`src/rtl/fight_arena.sv`:
```
// fight_arena: two-player fight engine (movement, HP/regen, attack cooldowns, round and match scoring).
// Every output is registered and reflects the inputs sampled at the previous edge; there is no backpressure, and en=0 freezes all state.
module fight_arena #(
  parameter int NUM_POS       = 5,
  parameter int MAX_HP        = 4,
  parameter int PUNCH_DMG     = 2,
  parameter int KICK_DMG      = 1,
  parameter int REGEN_WAIT    = 2,
  parameter int COOLDOWN      = 2,
  parameter int ROUNDS_TO_WIN = 2,
  parameter int ROUND_PAUSE   = 4,
  localparam int POS_W = $clog2(NUM_POS + 1),
  localparam int HP_W  = $clog2(MAX_HP + 1),
  localparam int WIN_W = $clog2(ROUNDS_TO_WIN + 1)
) (
  input  logic               clk,
  input  logic               reset,
  input  logic               en,
  input  logic [5:0]         act1,
  input  logic [5:0]         act2,
  output logic [POS_W-1:0]   pos1,
  output logic [POS_W-1:0]   pos2,
  output logic [NUM_POS-1:0] pos1_oh,
  output logic [NUM_POS-1:0] pos2_oh,
  output logic [HP_W-1:0]    hp1,
  output logic [HP_W-1:0]    hp2,
  output logic [WIN_W-1:0]   wins1,
  output logic [WIN_W-1:0]   wins2,
  output logic               round_over,
  output logic               match_over,
  output logic [1:0]         winner
);
  localparam int RW = $clog2(REGEN_WAIT + 1);
  localparam int CW = (COOLDOWN < 1) ? 1 : $clog2(COOLDOWN + 1);
  localparam int PW = (ROUND_PAUSE < 2) ? 1 : $clog2(ROUND_PAUSE);
  localparam logic [POS_W-1:0]   P_MAX  = POS_W'(NUM_POS);
  localparam logic [POS_W-1:0]   P_MIN  = POS_W'(1);
  localparam logic [HP_W-1:0]    H_MAX  = HP_W'(MAX_HP);
  localparam logic [NUM_POS-1:0] OH_MAX = {1'b1, {(NUM_POS-1){1'b0}}};

  typedef enum logic [1:0] {FIGHT, ROUND_END, MATCH_OVER} state_t;

  state_t          state;
  logic [RW-1:0]   rest1, rest2, rest1_n, rest2_n;
  logic [CW-1:0]   cd1, cd2, cd1_n, cd2_n;
  logic [PW-1:0]   pause;
  logic [POS_W-1:0] mv1, mv2, np1, np2;
  logic [HP_W-1:0]  rg1, rg2, nh1, nh2;
  logic [POS_W:0]   gap;
  logic try1, try2, pch1, pch2, kck1, kck2;
  logic near, mid, clash, land1, land2, ko1, ko2;
  logic [WIN_W-1:0] w1_inc, w2_inc;

  function automatic logic [POS_W-1:0] step_out(input logic [POS_W-1:0] p);
    return (p == P_MAX) ? p : p + 1'b1;
  endfunction

  function automatic logic [POS_W-1:0] step_in(input logic [POS_W-1:0] p);
    return (p == P_MIN) ? p : p - 1'b1;
  endfunction

  function automatic logic [NUM_POS-1:0] onehot(input logic [POS_W-1:0] p);
    return {{(NUM_POS-1){1'b0}}, 1'b1} << (p - 1'b1);
  endfunction

  function automatic logic [HP_W-1:0] take_hit(input logic [HP_W-1:0] h, input int dmg);
    return (int'(h) > dmg) ? HP_W'(int'(h) - dmg) : '0;
  endfunction

  always_comb begin
    // P1 "right" and P2 "left" both step toward the centre line
    mv1 = pos1;
    if (act1[1] && !act1[0])      mv1 = step_out(pos1);
    else if (act1[0] && !act1[1]) mv1 = step_in(pos1);
    mv2 = pos2;
    if (act2[0] && !act2[1])      mv2 = step_out(pos2);
    else if (act2[1] && !act2[0]) mv2 = step_in(pos2);

    rest1_n = '0;
    rg1     = hp1;
    if (act1[3] && !(act1[5] || act1[4])) begin
      if (rest1 == RW'(REGEN_WAIT - 1)) rg1 = (hp1 == H_MAX) ? hp1 : hp1 + 1'b1;
      else                              rest1_n = rest1 + 1'b1;
    end
    rest2_n = '0;
    rg2     = hp2;
    if (act2[3] && !(act2[5] || act2[4])) begin
      if (rest2 == RW'(REGEN_WAIT - 1)) rg2 = (hp2 == H_MAX) ? hp2 : hp2 + 1'b1;
      else                              rest2_n = rest2 + 1'b1;
    end

    try1 = !act1[3] && (act1[5] || act1[4]) && (cd1 == '0);
    try2 = !act2[3] && (act2[5] || act2[4]) && (cd2 == '0);
    pch1 = try1 && act1[5];
    kck1 = try1 && !act1[5];
    pch2 = try2 && act2[5];
    kck2 = try2 && !act2[5];
    cd1_n = try1 ? CW'(COOLDOWN) : ((cd1 != '0) ? cd1 - 1'b1 : cd1);
    cd2_n = try2 ? CW'(COOLDOWN) : ((cd2 != '0) ? cd2 - 1'b1 : cd2);

    gap   = {1'b0, mv1} + {1'b0, mv2};
    near  = (gap == (POS_W+1)'(2));
    mid   = (gap == (POS_W+1)'(3));
    clash = (pch1 && pch2 && near) || (kck1 && kck2 && mid);
    land1 = !clash && ((pch1 && near) || (kck1 && (near || mid))) && !act2[2];
    land2 = !clash && ((pch2 && near) || (kck2 && (near || mid))) && !act1[2];

    np1 = clash ? step_out(mv1) : mv1;
    np2 = clash ? step_out(mv2) : mv2;
    nh1 = land2 ? take_hit(rg1, pch2 ? PUNCH_DMG : KICK_DMG) : rg1;
    nh2 = land1 ? take_hit(rg2, pch1 ? PUNCH_DMG : KICK_DMG) : rg2;
    ko1 = (nh1 == '0);
    ko2 = (nh2 == '0);
    w1_inc = wins1 + 1'b1;
    w2_inc = wins2 + 1'b1;
  end

  always_ff @(posedge clk) begin
    if (reset) begin
      state      <= FIGHT;
      pos1       <= P_MAX;
      pos2       <= P_MAX;
      pos1_oh    <= OH_MAX;
      pos2_oh    <= OH_MAX;
      hp1        <= H_MAX;
      hp2        <= H_MAX;
      wins1      <= '0;
      wins2      <= '0;
      rest1      <= '0;
      rest2      <= '0;
      cd1        <= '0;
      cd2        <= '0;
      pause      <= '0;
      round_over <= 1'b0;
      match_over <= 1'b0;
      winner     <= 2'b00;
    end else if (en) begin
      case (state)
        FIGHT: begin
          pos1    <= np1;
          pos2    <= np2;
          pos1_oh <= onehot(np1);
          pos2_oh <= onehot(np2);
          hp1     <= nh1;
          hp2     <= nh2;
          rest1   <= rest1_n;
          rest2   <= rest2_n;
          cd1     <= cd1_n;
          cd2     <= cd2_n;
          if (ko1 && ko2) begin
            state      <= ROUND_END;
            round_over <= 1'b1;
          end else if (ko2) begin
            wins1 <= w1_inc;
            if (w1_inc == WIN_W'(ROUNDS_TO_WIN)) begin
              state      <= MATCH_OVER;
              match_over <= 1'b1;
              winner     <= 2'b01;
            end else begin
              state      <= ROUND_END;
              round_over <= 1'b1;
            end
          end else if (ko1) begin
            wins2 <= w2_inc;
            if (w2_inc == WIN_W'(ROUNDS_TO_WIN)) begin
              state      <= MATCH_OVER;
              match_over <= 1'b1;
              winner     <= 2'b10;
            end else begin
              state      <= ROUND_END;
              round_over <= 1'b1;
            end
          end
        end
        ROUND_END: begin
          if (pause == PW'(ROUND_PAUSE - 1)) begin
            state      <= FIGHT;
            round_over <= 1'b0;
            pause      <= '0;
            pos1       <= P_MAX;
            pos2       <= P_MAX;
            pos1_oh    <= OH_MAX;
            pos2_oh    <= OH_MAX;
            hp1        <= H_MAX;
            hp2        <= H_MAX;
            rest1      <= '0;
            rest2      <= '0;
            cd1        <= '0;
            cd2        <= '0;
          end else begin
            pause <= pause + 1'b1;
          end
        end
        MATCH_OVER: ;
        default: state <= FIGHT;
      endcase
    end
  end

endmodule
```
`config.mk`:
```
export PLATFORM = ihp-sg13g2
export DESIGN_NAME = fight_arena
export DESIGN_NICKNAME = d
export VERILOG_FILES = /design/src/rtl/fight_arena.sv
export SDC_FILE = /design/constraint.sdc
export NUM_CORES = 1
export LEC_CHECK = 0
export BUFFER_PORTS_ARGS = -buffer_cell sg13g2_buf_2
export CAP_MARGIN = 20
export CELL_PAD_IN_SITES_DETAIL_PLACEMENT = 1
export CELL_PAD_IN_SITES_GLOBAL_PLACEMENT = 1
export CORE_UTILIZATION = 40
export DETAILED_ROUTE_END_ITERATION = 6
export GPL_ROUTABILITY_DRIVEN = 0
export GPL_TIMING_DRIVEN = 0
export PLACE_DENSITY = 0.84
export SYNTH_ARGS = -nofsm -noshare
export SYNTH_HDL_FRONTEND = slang
export SYNTH_SLANG_ARGS = --single-unit
```
`constraint.sdc`:
```
create_clock -name clk -period 3.2 [get_ports clk]
set_clock_uncertainty 0.2 [all_clocks]
set_input_delay 0.32 -clock clk [delete_from_list [all_inputs] [get_ports clk]]
set_output_delay 0.32 -clock clk [all_outputs]
set_load 0.005 [all_outputs]
```
`ihp-sg13g2_excerpts/config.mk`:
```
# Excerpt of ihp-sg13g2/config.mk
# The design's config.mk overrides what is set with ?=.
export DONT_USE_CELLS += \
sg13g2_lgcp_1 \
sg13g2_sighold \
sg13g2_slgcp_1 \
sg13g2_dfrbp_2
export CORE_MARGIN ?= 17.5
export PLACE_DENSITY ?= 0.65
export MIN_ROUTING_LAYER    ?= Metal2
export MAX_ROUTING_LAYER    ?= Metal5
```
`ihp-sg13g2_excerpts/tech.lef`:
```
# Excerpt of ihp-sg13g2/lef/sg13g2_tech.lef
LAYER Metal2
  TYPE ROUTING ;
  DIRECTION VERTICAL ;
  PITCH 0.48 ;
  WIDTH 0.20 ;
END Metal2
LAYER Metal3
  TYPE ROUTING ;
  DIRECTION HORIZONTAL ;
  PITCH 0.42 ;
  WIDTH 0.20 ;
END Metal3
LAYER Metal4
  TYPE ROUTING ;
  DIRECTION VERTICAL ;
  PITCH 0.48 ;
  WIDTH 0.20 ;
END Metal4
LAYER Metal5
  TYPE ROUTING ;
  DIRECTION HORIZONTAL ;
  PITCH 0.42 ;
  WIDTH 0.20 ;
END Metal5
# Excerpt of ihp-sg13g2/lef/sg13g2_stdcell.lef
SITE CoreSite
  CLASS CORE ;
  SIZE 0.48 BY 3.78 ;
END CoreSite
```
`ihp-sg13g2_excerpts/setRC.tcl`:
```
# Excerpt of ihp-sg13g2/setRC.tcl
# kohm/um and pF/um, for estimates until the routed wires are extracted.
set_layer_rc -layer Metal2 -resistance 2.53519E-03 -capacitance 1.69121E-04
set_layer_rc -layer Metal3 -resistance 1.54329E-03 -capacitance 1.82832E-04
set_layer_rc -layer Metal4 -resistance 6.31424E-04 -capacitance 1.66454E-04
set_layer_rc -layer Metal5 -resistance 6.84051E-04 -capacitance 8.57431E-05
set_wire_rc -signal -resistance 2.07259E-03 -capacitance 1.73072E-04
set_wire_rc -clock -resistance 2.48603E-03 -capacitance 1.44812E-04
```
`ihp-sg13g2_excerpts/cells.lib`:
```
/* Excerpt of the cell library that the flow read, with its values unchanged. Cells: for some kinds
   of gate, the type with the most instances after synthesis of run 1. Some cells of the worst setup
   path after synthesis of run 1 are included. Delay tables are given for some arcs of that path.
   Further tables are examples, with their first few index points only. Everything else is left out.
   */
/* ihp-sg13g2/lib/sg13g2_stdcell_typ_1p20V_25C.lib */
library (sg13g2_stdcell_typ_1p20V_25C) {
  delay_model : table_lookup;
  capacitive_load_unit (1,pf);
  leakage_power_unit : "1pW";
  time_unit : "1ns";
  voltage_unit : "1V";
  nom_temperature : 25;
  nom_voltage : 1.2;
  operating_conditions (sg13g2_stdcell_typ_1p20V_25C) {
    process : 1;
    temperature : 25;
    voltage : 1.2;
  }
  lu_table_template (TIMING_DELAY_7x7ds1) {
    variable_1 : input_net_transition;
    variable_2 : total_output_net_capacitance;
  }
  power_lut_template (passive_POWER_7x1ds1) {
    variable_1 : input_transition_time;
  }
  cell (sg13g2_dfrbpq_1) {
    area : 48.9888;
    cell_leakage_power : 510.516;
    pin (Q) {
      direction : "output";
      function : "IQ";
      max_capacitance : 0.3;
    }
    pin (CLK) {
      direction : "input";
      capacitance : 0.00276968;
      internal_power () {
        rise_power (passive_POWER_7x1ds1) {
          index_1 ("0.0186, 0.0966");
          values ( \
            "0.0110468, 0.0106605" \
          );
        }
      }
    }
    pin (D) {
      direction : "input";
      capacitance : 0.00141962;
    }
    pin (RESET_B) {
      direction : "input";
      capacitance : 0.00508666;
    }
    ff (IQ,IQN) {
      clear : "RESET_B'";
      clocked_on : "CLK";
      next_state : "D";
    }
  }
  cell (sg13g2_mux2_1) {
    area : 18.144;
    pin (X) {
      direction : "output";
      function : "(!S*A0)+(S*A1)";
      max_capacitance : 0.3;
      timing () {
        related_pin : "A0";
        timing_sense : positive_unate;
        timing_type : combinational;
        cell_rise (TIMING_DELAY_7x7ds1) {
          index_1 ("0.0186, 0.0966, 0.174, 0.3294, 0.6408, 1.263, 2.5074");
          index_2 ("0.001, 0.0234, 0.039, 0.0648, 0.108, 0.18, 0.3");
          values ( \
            "0.0777625, 0.147273, 0.190965, 0.26268, 0.382368, 0.581847, 0.913768", \
            "0.112718, 0.182556, 0.226343, 0.298075, 0.417865, 0.617136, 0.948978", \
            "0.136505, 0.207222, 0.25115, 0.32316, 0.442973, 0.642231, 0.974335", \
            "0.170835, 0.242963, 0.286643, 0.35909, 0.479003, 0.678387, 1.01013", \
            "0.218396, 0.296652, 0.339802, 0.411553, 0.53116, 0.730301, 1.06282", \
            "0.278558, 0.370748, 0.41202, 0.483438, 0.602774, 0.802315, 1.13396", \
            "0.350312, 0.463567, 0.511556, 0.583101, 0.703297, 0.902573, 1.23461" \
          );
        }
      }
    }
    pin (A0) {
      direction : "input";
      capacitance : 0.00278055;
    }
    pin (A1) {
      direction : "input";
      capacitance : 0.00288461;
    }
    pin (S) {
      direction : "input";
      capacitance : 0.00505031;
    }
  }
  cell (sg13g2_nand2_1) {
    area : 7.2576;
    cell_leakage_power : 81.2456;
    pin (Y) {
      direction : "output";
      function : "!(A*B)";
      max_capacitance : 0.3;
    }
    pin (A) {
      direction : "input";
      capacitance : 0.00288593;
    }
    pin (B) {
      direction : "input";
      capacitance : 0.00297812;
    }
  }
  cell (sg13g2_nor2_1) {
    area : 7.2576;
    cell_leakage_power : 82.9235;
    pin (Y) {
      direction : "output";
      function : "!(A+B)";
      max_capacitance : 0.3;
    }
    pin (A) {
      direction : "input";
      capacitance : 0.00304068;
    }
    pin (B) {
      direction : "input";
      capacitance : 0.00291906;
    }
  }
  cell (sg13g2_nor2b_1) {
    area : 9.072;
    pin (Y) {
      direction : "output";
      function : "!(A+!B_N)";
      max_capacitance : 0.3;
      timing () {
        related_pin : "B_N";
        timing_sense : positive_unate;
        timing_type : combinational;
        cell_rise (TIMING_DELAY_7x7ds1) {
          index_1 ("0.0186, 0.0966, 0.174, 0.3294, 0.6408, 1.263, 2.5074");
          index_2 ("0.001, 0.0234, 0.039, 0.0648, 0.108, 0.18, 0.3");
          values ( \
            "0.0718906, 0.203199, 0.292994, 0.441362, 0.689935, 1.10338, 1.79305", \
            "0.105429, 0.236985, 0.327056, 0.475574, 0.724119, 1.13847, 1.82787", \
            "0.126989, 0.258726, 0.348764, 0.49739, 0.746092, 1.15988, 1.85035", \
            "0.15766, 0.290193, 0.380441, 0.529099, 0.777586, 1.19165, 1.88131", \
            "0.199678, 0.335331, 0.425212, 0.574097, 0.822785, 1.23694, 1.92687", \
            "0.257633, 0.399417, 0.489182, 0.638048, 0.887326, 1.3009, 1.99071", \
            "0.33249, 0.488753, 0.578974, 0.728364, 0.977157, 1.39116, 2.08124" \
          );
        }
      }
    }
    pin (A) {
      direction : "input";
      capacitance : 0.00292348;
    }
    pin (B_N) {
      direction : "input";
      capacitance : 0.00226593;
    }
  }
  cell (sg13g2_o21ai_1) {
    area : 9.072;
    cell_leakage_power : 126.64;
    pin (Y) {
      direction : "output";
      function : "!((A1+A2)*B1)";
      max_capacitance : 0.3;
      timing () {
        related_pin : "A1";
        timing_sense : negative_unate;
        timing_type : combinational;
        cell_fall (TIMING_DELAY_7x7ds1) {
          index_1 ("0.0186, 0.0966, 0.174, 0.3294, 0.6408, 1.263, 2.5074");
          index_2 ("0.001, 0.0234, 0.039, 0.0648, 0.108, 0.18, 0.3");
          values ( \
            "0.0463427, 0.141384, 0.206096, 0.312835, 0.491527, 0.788969, 1.28459", \
            "0.0732122, 0.176555, 0.241735, 0.348663, 0.527427, 0.824863, 1.32033", \
            "0.089886, 0.206298, 0.274053, 0.382101, 0.560917, 0.858647, 1.35448", \
            "0.11147, 0.254549, 0.329951, 0.444608, 0.626838, 0.925009, 1.42063", \
            "0.137592, 0.328458, 0.419869, 0.550991, 0.749079, 1.05726, 1.55546", \
            "0.166737, 0.433131, 0.552685, 0.716619, 0.949946, 1.29328, 1.81636", \
            "0.199399, 0.565233, 0.732938, 0.954609, 1.25187, 1.66783, 2.264" \
          );
        }
      }
    }
    pin (A1) {
      direction : "input";
      capacitance : 0.00337155;
    }
    pin (A2) {
      direction : "input";
      capacitance : 0.0033406;
    }
    pin (B1) {
      direction : "input";
      capacitance : 0.00320963;
    }
  }
}
```
* Word level (Yosys, flattened, before mapping)
Cells that the tools add are included.
** Word-level totals
- Bits in registers :: 42
- Output and inout port bits :: 30
- Logic and storage cells :: 201
** Cells by class
- Add/subtract/negate cells :: 20
- Magnitude comparators :: 2
- Equal/unequal tests :: 24
- Shift-type cells :: 2
- Multiplexer cells :: 68
- Bitwise logic cells :: 3
- Reductions and logical operators :: 65
** Operators with widths (count)
- 3-bit 2-to-1 mux :: 24
- 2-bit 2-to-1 mux :: 21
- 1-bit logical AND :: 27
- 3-bit case mux with 2 select lines :: 4
- 5-bit case mux with 2 select lines :: 2
- 3-bit by 1-bit adder with 3-bit output, second input constant :: 6
- 3-bit equality test, second input constant :: 6
- 2-bit case mux with 2 select lines :: 4
- 4-bit AND reduction :: 4
- 1-bit logical NOT :: 13
- 4-bit != test, second input constant :: 3
- 6-bit AND reduction :: 2
- 3-bit by 1-bit subtractor with 3-bit output, second input constant :: 4
- 2-bit by 1-bit adder with 2-bit output, second input constant :: 5
- 1-bit 2-to-1 mux :: 10
- 2-bit nonzero test :: 5
- 1-bit by 3-bit left shift with 5-bit output, first input constant :: 2
- 2-bit equality test, second input constant :: 4
- 4-bit by 2-bit equality test with 1-bit output, second input constant :: 2
- 2-bit by 1-bit equality test with 1-bit output, second input constant :: 3
- 3-bit by 1-bit equality test with 1-bit output, second input constant :: 2
- 3-bit by 2-bit greater-than comparator with 1-bit output :: 2
- 2-bit logical NOT :: 3
- 3-bit logical NOT :: 2
- 14 further kinds :: 24

* Logic depth before layout (Yosys ltp)
Gate-level depths: netlist of run 1.
- Depth in word-level cells :: 17
- Depth in mapped cells :: 12
- Mapped depth without buffers :: 10

* Worst setup path before layout of run 1
Ideal clock, no wire load.
- Path kind :: input to register
- Start :: in act2[0]
- End :: reg winner[1]
- Setup time :: 0.138 ns
- Arrival time :: 1.828 ns
- Required time :: 2.862 ns
- Path slack :: 1.034 ns
- Stages :: 12
- Buffers on the path :: 2
- Path through :: nand2b_2 mux2_1 a221oi_1 buf_2 nor2b_1 mux2_1 and4_1 buf_4 a21o_2 and3_1 o21ai_1 a221oi_1
** On the way
- Longest elaborated chain between the ends :: 16
** RTL lines
- from (decl) :: line 20 : input logic [5:0] act2,
- 1-bit logical NOT :: line 77 : else if (act2[1] && !act2[0]) mv2 = step_in(pos2);
- 1-bit logical AND :: line 77
- 3-bit 2-to-1 mux :: line 77
- 3-bit 2-to-1 mux (*) :: line 76 : if (act2[0] && !act2[1]) mv2 = step_out(pos2);
- 3-bit by 3-bit adder with 4-bit output (*) :: line 101 : gap = {1'b0, mv1} + {1'b0, mv2};
- branches (longest 11 deep; another with 6-bit AND reduction)
- to (signal assigned) :: line 136 : winner <= 2'b00;
- to (signal assigned) :: line 158 : winner <= 2'b01;
- to (signal assigned) :: line 168 : winner <= 2'b10;
- to (decl) :: line 31 : output logic [1:0] winner
Mark *: on every way between the ends.
A chain may end at the register's enable or synchronous reset.

* Worst setup path in the final report of run 1
- Start :: reg pos1[2]
- End :: reg winner[1]
** On the way
- Longest elaborated chain between the ends :: 16
** RTL lines
- from (decl) :: line 21 : output logic [POS_W-1:0] pos1,
- from (signal assigned) :: line 140 : pos1 <= np1;
- 3-bit by 1-bit subtractor with 3-bit output or 3-bit by 1-bit equality test with 1-bit output (tied branches) :: line 59 : return (p == P_MIN) ? p : p - 1'b1;
- 3-bit 2-to-1 mux :: line 59
- 3-bit 2-to-1 mux :: line 74 : else if (act1[0] && !act1[1]) mv1 = step_in(pos1);
- 3-bit 2-to-1 mux (*) :: line 73 : if (act1[1] && !act1[0]) mv1 = step_out(pos1);
- 3-bit by 3-bit adder with 4-bit output (*) :: line 101
- branches (longest 11 deep; another with 6-bit AND reduction)
Marks and branches as above.

* Cells and area after synthesis of run 1, for the excerpt's cell types
** Cells by type
- dfrbpq_1 :: count 42, total area 2057.5 um^2
- nand2_1 :: count 37, total area 268.5 um^2
- nor2_1 :: count 37, total area 268.5 um^2
- o21ai_1 :: count 36, total area 326.6 um^2
- nor2b_1 :: count 13, total area 117.9 um^2
- mux2_1 :: count 5, total area 90.7 um^2
- types not in the excerpt (28) :: count 213, total area 2125.9 um^2
- all cells :: count 383, total area 5255.7 um^2

* Slew, load and delay along the worst setup path after synthesis of run 1
Ideal clock, no wire load.
** Start of the path
- Path kind :: input to register
- Input arrival :: 0.3200 ns
** Arc by arc
- nand2b_2 :: pins A_N->Y, edge in and out fall->fall, input transition 0.0000 ns, fanout 4, output load 0.0115 pF, arc delay 0.0989 ns
- mux2_1 :: pins A1->X, edge in and out fall->fall, input transition 0.0493 ns, fanout 1, output load 0.0029 pF, arc delay 0.1159 ns
- a221oi_1 :: pins B1->Y, edge in and out fall->rise, input transition 0.0359 ns, fanout 2, output load 0.0078 pF, arc delay 0.1622 ns
- buf_2 :: pins A->X, edge in and out rise->rise, input transition 0.1670 ns, fanout 10, output load 0.0325 pF, arc delay 0.1655 ns
- nor2b_1 :: pins B_N->Y, edge in and out rise->rise, input transition 0.0795 ns, fanout 1, output load 0.0028 pF, arc delay 0.1088 ns
- mux2_1 :: pins A0->X, edge in and out rise->rise, input transition 0.0480 ns, fanout 6, output load 0.0164 pF, arc delay 0.1387 ns
- and4_1 :: pins A->X, edge in and out rise->rise, input transition 0.0833 ns, fanout 1, output load 0.0039 pF, arc delay 0.1494 ns
- buf_4 :: pins A->X, edge in and out rise->rise, input transition 0.0436 ns, fanout 10, output load 0.0313 pF, arc delay 0.1091 ns
- a21o_2 :: pins A1->X, edge in and out rise->rise, input transition 0.0487 ns, fanout 6, output load 0.0227 pF, arc delay 0.1377 ns
- and3_1 :: pins A->X, edge in and out rise->rise, input transition 0.0632 ns, fanout 2, output load 0.0069 pF, arc delay 0.1282 ns
- o21ai_1 :: pins A1->Y, edge in and out rise->fall, input transition 0.0495 ns, fanout 2, output load 0.0059 pF, arc delay 0.0786 ns
- a221oi_1 :: pins B1->Y, edge in and out fall->rise, input transition 0.0662 ns, fanout 1, output load 0.0014 pF, arc delay 0.1154 ns
** End of the path
- Arrival time :: 1.8284 ns
- Required time :: 2.8621 ns
- Path slack :: 1.0337 ns

==> results.cfg, run 1 <==
[run_status]
status = complete, no violations

[drt]
remaining_drc_errors = 0
routedWlPerCell_um = 25.10
dr.pass1.iters = 4
vias = 2984
drtIter0Drc = 234
viasPerCell = 5.968
wirelength_um = 12550
ant_nets = 0

[global_routing]
grt_max_degree = 9
track_usage_pct = 7.784
grt_use_metal2_pct = 20.70
antenna_found_initial = 0
grt_pass1_vias = 3034
grtUsagemetal3_pct = 11.47
top_usage_layer = Metal2
metal4_usage_pct = 0
grt_overflow_total = 0
grt_pass1_wl_um = 19890

[power]
power_density_mw_per_mm2 = 170.9
clockPowerShare_pct = 23.2
p_seq_share_pct = 66.6
leakage_uw = 0.3622
p_switching_uw = 209.5
swShare_pct = 19.65
pwr-share-comb_pct = 10.3
internal_power_uw = 856.3
irDropWorstVdd_v = 0.002189

[min_path]
hp-class = primary input to flip-flop
min_from = en
min_to = state[1]
hold_depth = 2

[worst_setup_path]
r2r-start = pos1[2]
ff2ff_path_depth = 14
worst-path-max-fanout = 8
cp-start-kind = flip-flop
arrival_ns = 2.63
max_stage_delay_ns = 0.30
setup.worst_path.end_class = flip-flop
cp_data_required_time_ns = 3.09
worstPathCellList = xor2_1 -> o21ai_1 -> mux2_1 -> buf_4 -> buf_1 -> xor2_1 -> nand4_1 -> and4_1 -> buf_4 -> buf_1 -> a21o_2 -> nor4_2 -> o21ai_1 -> a221oi_1
crit_path_top_delay_cell = nand4_1
reg2reg_setup_slack_ns = 0.46
r2r_end = winner[1]
criticalPathCategory = flip-flop to flip-flop

[die]
pin_count = 45
core.rowCount = 29
start_util_pct = 41.97
taps = 0
dieArea_mm2 = 0.02239
die_y_um = 149.6
core_mm2 = 0.01252
die_w_um = 149.6

[clock_tree]
postCtsSetupRepairBufs = 0
clock-sinks = 42
cts_made_buffers = 9
clk_latency_ns = 0.24
root_buffer = buf_4
clock_path_buffers = 2
cts_resized = 0
h-tree-depth = 3
cts.reportedPaths.clkPinSlew_ns = 0.05
hold_buffers = 0
cts_tree = built

[layout]
fin_nets = 511
area_growth_pct = 18.67
drive_above_1_share_pct = 12.60
nFillCells = 947
diodes = 0
design_area_mm2 = 0.006238
instances_no_fill = 500

[placement]
port_buffers = 43
hpwlAfterDp_um = 10160
pre_cts_ws_ns = 0.2909
dp.cells = 485
placed_area_mm2 = 0.006075

[logic_synthesis]
syn_area_mm2 = 0.005256
syn_inst = 383
syn_avg_cell_area_um2 = 13.72
yosysMostFrequentCell = dfrbpq_1
synth_top_area_cell = dfrbpq_1
synth_seq_cells = 42
synth_flop_cell = dfrbpq_1
synthTopCellsByArea = dfrbpq_1 (39%), o21ai_1 (6.2%), a21oi_1 (5.2%)
yosysTopAreaCellShare_pct = 39.15
synth_common_cells = dfrbpq_1 (42), nand2_1 (37), nor2_1 (37)
ys_warn_count = 1
yosys.cell_types.count = 34
synth-seq-area-share_pct = 39.15

[timing]
finalSetupViolCount = 0
holdWs_ns = 0.09347
max-slew-margin-rel_pct = 83.54
period_needed_ns = 2.742
min_period_over_period_pct = 85.70
tns_ns = 0
drv_fanout = 0
maxSlewViolCount = 0
hold_viol_final = 0
fmax_ghz = 0.3646
rsz0062_at_grt = false
worstMarginPinSlew_ns = 0.4126
layout_setup_ws_ns = 0.4576

[job]
cap_violations = 0
flip-flops by register name, summed over array words and instances, names as in the netlist:
signal / count
pos1_oh: 5
round_over: 1
pos2_oh: 5
hp2: 3
pos2: 3
cd2: 2
wins1: 2
pause: 2
hp1: 3
state: 2
cd1: 2
wins2: 2
rest2: 2
rest1: 2
pos1: 3
winner: 2
match_over: 1
logic make-up after synthesis:
logic type             after synthesis  share of synthesized area [%]
XOR/XNOR                            15                          4.143
AO/OA/AOI/OAI                       99                          19.08
buffers and inverters               45                          5.972
multiplexers                         5                          1.726
other                                1                         0.1381
flip-flops                          42                          39.15
AND/OR/NAND/NOR                    176                          29.79
power groups by stage:
stage               logic, uW  clock network [uW]  registers (uW)
floorplan                70.2                   0             718
global placement          101                   0             719
detailed placement        107                   0             720
CTS                       108                 253             710
global route              122                 275             709
finish                    109                 247             710
routing by layer:
metal / routed length, um / up-vias
Metal3: 5223 / 53
Metal4: 355 / 0
Metal5: 0 / -
Metal2: 6971 / 1378
Metal1: - / 1553
critical path, delay by kind of cell (launching register included):
kind / cells / cell delay, ns
buffers and inverters: 4 / 0.48
XOR/XNOR: 2 / 0.36
AO/OA/AOI/OAI: 4 / 0.59
AND/OR/NAND/NOR: 3 / 0.65
flip-flops: 1 / 0.20
multiplexers: 1 / 0.12
stage by stage:
stage	utilization, %	power [uW]
detailed placement	48.51	827.1
floorplan	-	788.6
global placement	47.46	820.0
CTS	49.81	1071
global route	49.81	1107
finish	49.81	1066
final cells by class:
type / instances / area, um^2 / area share, %
multi-input cells: 295 / 2878 / 46.13
clock inverters: 6 / 32.66 / 0.5236
plain buffers: 19 / 172.4 / 2.763
repair buffers: 61 / 520.7 / 8.348
inverters: 26 / 141.5 / 2.269
tie cells: 42 / 304.8 / 4.887
flip-flops and latches: 42 / 2058 / 32.98
clock buffers: 9 / 130.6 / 2.094
layout by cell type, fill, tap and decap left out, types with 2 or more instances in the layout:
cell,n
nand3b_1,2
buf_4,11
a21o_1,11
a21oi_1,30
nor3_1,19
nand4_1,11
a221oi_1,4
mux2_1,5
nor4_1,7
and3_1,4
or3_1,2
nand3_1,9
xor2_1,6
inv_1,32
nand2_1,37
nor2_1,37
tiehi,42
and4_1,3
nor2b_1,13
a21oi_2,2
nand2b_1,14
or2_1,2
a22oi_1,15
buf_1,32
o21ai_1,36
xnor2_1,9
buf_2,45
dfrbpq_1,42
and2_1,13
worst max-delay path by stage:
stage / start / end / slack (ns) / depth (start not counted)
after floorplan: act2[0] / winner[1] / 1.03 / 12
after global placement: act2[0] / winner[1] / 0.66 / 12
after detailed placement: act1[1] / winner[1] / 0.29 / 15
after CTS: pos1[2] / winner[1] / 0.46 / 14
after global routing: pos1[2] / winner[1] / 0.18 / 14
final: pos1[2] / winner[1] / 0.46 / 14
(Power assumes the default switching activity.)
==> run 2, diff against run 1 <==
--- a/config.mk
+++ b/config.mk
@@ -9,6 +9,7 @@
 export CAP_MARGIN = 20
 export CELL_PAD_IN_SITES_DETAIL_PLACEMENT = 1
 export CELL_PAD_IN_SITES_GLOBAL_PLACEMENT = 1
+export CORE_ASPECT_RATIO = 2
 export CORE_UTILIZATION = 40
 export DETAILED_ROUTE_END_ITERATION = 6
 export GPL_ROUTABILITY_DRIVEN = 0
==> results.cfg, run 2 (synthesis results as in run 1) <==
[global_routing]
grt_pass1_vias = 3083
grt_max_degree = 9
grt_pass1_wl_um = 20580
track_usage_pct = 8.107
grt_overflow_total = 0
antenna_found_initial = 0

[layout]
register_area_mm2 = 0.002058
fin_nets = 511
nFillCells = 988
reg_top3 = pos1_oh x5, pos2_oh x5
area_growth_pct = 20.23
final_util_pct = 49.36
layout_commonest_cell = buf_2
multi_input_area_mm2 = 0.002878
diodes = 0
drive_above_1_share_pct = 12.60
final_cell_mix = buf_2 (45), dfrbpq_1 (42), tiehi (42)

[die]
pin_count = 45
die_w_um = 116.1
core_mm2 = 0.01280
dieArea_mm2 = 0.02288
taps = 0
start_util_pct = 41.06
die_y_um = 197.1
core.rowCount = 42

[worst_setup_path]
arrival_ns = 2.64
cp_data_required_time_ns = 3.03
ff2ff_path_depth = 14
criticalPathCategory = primary input to flip-flop
r2r-start = pos1[2]
r2r_end = winner[1]
crit_family = simple AND/OR/NAND/NOR gates
reg2reg_setup_slack_ns = 0.42
worstPathCellList = buf_2 -> xor2_1 -> o21ai_1 -> mux2_1 -> buf_4 -> buf_1 -> xor2_1 -> nand4_1 -> and4_1 -> buf_4 -> buf_1 -> a21o_2 -> nor4_2 -> o21ai_1 -> a221oi_1
worst-path-max-fanout = 8
cp-start-kind = primary input
path_buf_inv = 5
max_stage_delay_ns = 0.31
setup.worst_path.end_class = flip-flop
crit_path_top_delay_cell = nand4_1

[clock_tree]
h-tree-depth = 3
clk_latency_ns = 0.18
clock-sinks = 42
root_buffer = buf_8
clock_path_buffers = 2
postCtsSetupRepairBufs = 0
cts_made_buffers = 9
cts.reportedPaths.clkPinSlew_ns = 0.03
cts_tree = built
cts_resized = 0
hold_buffers = 0

[drt]
viasPerCell = 6.248
routedWlPerCell_um = 26.56
ant_nets = 0
vias = 3124
dr.pass1.iters = 4
wirelength_um = 13280
drtIter0Drc = 282
remaining_drc_errors = 0

[power]
power_density_mw_per_mm2 = 187.9
total_power_uw = 1187
leakage_uw = 0.3741
irDropWorstVdd_v = 0.002718

[placement]
hpwlAfterDp_um = 11000
pre_cts_ws_ns = 0.2718
port_buffers = 43

[min_path]
min_to = round_over
hold_depth = 2
min_from = round_over
hp-class = flip-flop to flip-flop

[timing]
fmax_ghz = 0.3563
maxSlewViolCount = 0
period_needed_ns = 2.807
finalSetupViolCount = 0
rsz0062_at_grt = false
min_period_over_period_pct = 87.72
tns_ns = 0
hold_viol_final = 0
worstMarginPinSlew_ns = 0.3868
drv_fanout = 0
layout_setup_ws_ns = 0.3930
max-slew-margin-rel_pct = 84.57
holdWs_ns = 0.09081

[job]
cap_violations = 0

[run_status]
status = complete, no violations
[run 2: changes by cell type in the layout (fill, tap and decap cells not counted)]
cell and change:
buf_4 -9, buf_8 +9
[run 2: layout make-up]
type | count | area share [%]
plain buffers | 19 | 2.728
clock buffers | 9 | 3.359
clock inverters | 6 | 0.5168
inverters | 26 | 2.239
multi-input cells | 295 | 45.54
flip-flops and latches | 42 | 32.56
tie cells | 42 | 4.823
repair buffers | 61 | 8.240
[run 2: worst min-delay path: stages (launching register included)]
cell      delay [ns]
dfrbpq_1        0.18
a21oi_1         0.04
nor2b_1         0.04
[run 2: how the worst max path moves through the flow]
stage            start   endpoint  slack, ns  cells past startpoint
6_report       act1[1]  winner[1]       0.39                     15
5_1_grt        pos1[2]  winner[1]       0.26                     14
4_1_cts        act1[1]  winner[1]       0.43                     15
3_5_place_dp   act1[1]  winner[1]       0.27                     15
3_3_place_gp   act1[1]  winner[1]       0.66                     13
2_1_floorplan  act2[0]  winner[1]       1.03                     12
[run 2: layer usage]
layer / global-route usage (%) / wire length, um
Metal2: 23.95 / 7812
Metal3: 9.777 / 4613
Metal5: 0 / 2
Metal4: 0.7680 / 853
[run 2: power breakdown]
group | internal, uW | switching (uW)
clock | 212 | 151
combinational | 41.9 | 69.0
sequential | 708 | 4.60
total | 963 | 224
[run 2: through the flow]
step | cell area [um^2] | std cells
after global placement | 5944 | 467
after floorplan | 5554 | 424
after global routing | 6320 | 500
after detailed placement | 6075 | 485
after CTS | 6320 | 500
final | 6320 | 500
==> run 3, diff against run 2 <==
--- a/config.mk
+++ b/config.mk
@@ -10,11 +10,11 @@
 export CELL_PAD_IN_SITES_DETAIL_PLACEMENT = 1
 export CELL_PAD_IN_SITES_GLOBAL_PLACEMENT = 1
 export CORE_ASPECT_RATIO = 2
-export CORE_UTILIZATION = 40
+export CORE_UTILIZATION = 49
 export DETAILED_ROUTE_END_ITERATION = 6
 export GPL_ROUTABILITY_DRIVEN = 0
 export GPL_TIMING_DRIVEN = 0
-export PLACE_DENSITY = 0.84
+export PLACE_DENSITY = 0.93
 export SYNTH_ARGS = -nofsm -noshare
 export SYNTH_HDL_FRONTEND = slang
 export SYNTH_SLANG_ARGS = --single-unit
==> results.cfg, run 3 (synthesis results as in run 1) <==
[job]
cap_violations = 0

[placement]
port_buffers = 43
hpwlAfterDp_um = 10830

[clock_tree]
h-tree-depth = 3
cts_resized = 0
clk_latency_ns = 0.18
hold_buffers = 0
cts.reportedPaths.clkPinSlew_ns = 0.03
cts_tree = built
clock_path_buffers = 2
postCtsSetupRepairBufs = 0
clock-sinks = 42
root_buffer = buf_8
cts_made_buffers = 9

[global_routing]
top_usage_layer = Metal2
track_usage_pct = 9.747
grt_pass1_vias = 3072
grtUsagemetal3_pct = 11.14
grt_max_degree = 9
metal4_usage_pct = 1.535
grt_overflow_total = 0
antenna_found_initial = 0
grt_use_metal2_pct = 29.09
grt_pass1_wl_um = 21080

[die]
die_w_um = 108.2
core.rowCount = 38
dieArea_mm2 = 0.01964
core_mm2 = 0.01048
start_util_pct = 50.16
die_y_um = 181.5
pin_count = 45
taps = 0

[worst_setup_path]
cp_data_required_time_ns = 3.03
crit_cells = 15
cp-startpoint = act1[1]
reg2reg_setup_slack_ns = 0.45
worst-path-max-fanout = 8
crit_path_top_delay_cell = nand4_1
ff2ff_path_depth = 14
crit_end = winner[1]
setup.worst_path.end_class = flip-flop
r2r_end = winner[1]
r2r-start = pos1[2]
path_buf_inv = 5
max_stage_delay_ns = 0.30
crit_family = simple AND/OR/NAND/NOR gates
arrival_ns = 2.60
cp-start-kind = primary input
worstPathCellList = buf_2 -> xor2_1 -> o21ai_1 -> mux2_1 -> buf_4 -> buf_1 -> xor2_1 -> nand4_1 -> and4_1 -> buf_4 -> buf_1 -> a21o_2 -> nor4_2 -> o21ai_1 -> a221oi_1
criticalPathCategory = primary input to flip-flop

[power]
leakage_uw = 0.2222
irDropWorstVdd_v = 0.001529
power_density_mw_per_mm2 = 188.1

[timing]
drv_fanout = 0
period_needed_ns = 2.773
finalSetupViolCount = 0
max-slew-margin-rel_pct = 83.68
worstMarginPinSlew_ns = 0.4091
hold_viol_final = 0
tns_ns = 0
fmax_ghz = 0.3606
min_period_over_period_pct = 86.66
rsz0062_at_grt = false
maxSlewViolCount = 0

[layout]
diodes = 0
final_util_pct = 60.30
nFillCells = 823
area_growth_pct = 20.23
reg_top3 = pos1_oh x5, pos2_oh x5
final_cell_mix = buf_2 (45), dfrbpq_1 (42), tiehi (42)
drive_above_1_share_pct = 12.60
layout_commonest_cell = buf_2
fin_nets = 511

[min_path]
hp-class = flip-flop to flip-flop
min_from = round_over

[drt]
ant_nets = 0
metal2_length_um = 7541
wirelength_um = 13340
viasPerCell = 6.306
drtIter0Drc = 273
wl_metal3_um = 4554
routedWlPerCell_um = 26.68
vias = 3153
remaining_drc_errors = 0
dr.pass1.iters = 4
dr_wl_metal4_um = 1246

[run_status]
status = complete, no violations
run 3: power breakdown:
group          switching (uW)  internal [uW]
logic                    68.3           41.9
clock network             153            212
registers                4.75            708
total                     226            963
run 3: layer usage:
layer,vias to the layer above,part of all wire [%]
Metal3,137,34
Metal4,0,9.3
Metal1,1561,-
Metal5,-,0
Metal2,1455,57
run 3: worst min-delay path by stage:
| stage | to | slack, ns | depth (start not counted) |
|---|---|---|---|
| 6_report | round_over | 0.09 | 2 |
| 5_1_grt | round_over | 0.11 | 2 |
| 4_1_cts | round_over | 0.09 | 2 |
| 3_5_place_dp | round_over | 0.08 | 2 |
| 3_3_place_gp | round_over | 0.08 | 2 |
| 2_1_floorplan | rest2[1] | 0.07 | 2 |
run 3: worst register-to-register path: cells and delay by family (launching register included):
family	cells	stage delay, ns
mux	1	0.12
buf+inv	4	0.49
compound gates	4	0.60
flops	1	0.19
xor+xnor	2	0.34
simple gates	3	0.66
run 3: per-stage QoR:
step	hold WS, ns	cells	cell area, um^2	setup WS [ns]	total power (uW)
after detailed placement	0.08199	485	6075	0.2787	827.6
after CTS	0.08896	500	6320	0.4353	1190
after global placement	0.07595	467	5944	0.6557	819.4
after global routing	0.1085	500	6320	0.2381	1221
after floorplan	0.06899	424	5554	1.034	788.6
final	0.08769	500	6320	0.4269	1188
run 3: final cells by class:
type                            count  area, um^2  area share [%]
Timing Repair Buffer               61       520.7           8.240
Buffer                             19       172.4           2.728
Clock buffer                        9       212.3           3.359
Clock inverter                      6       32.66          0.5168
Tie cell                           42       304.8           4.823
Sequential cell                    42        2058           32.56
Inverter                           26       141.5           2.239
Multi-Input combinational cell    295        2878           45.54
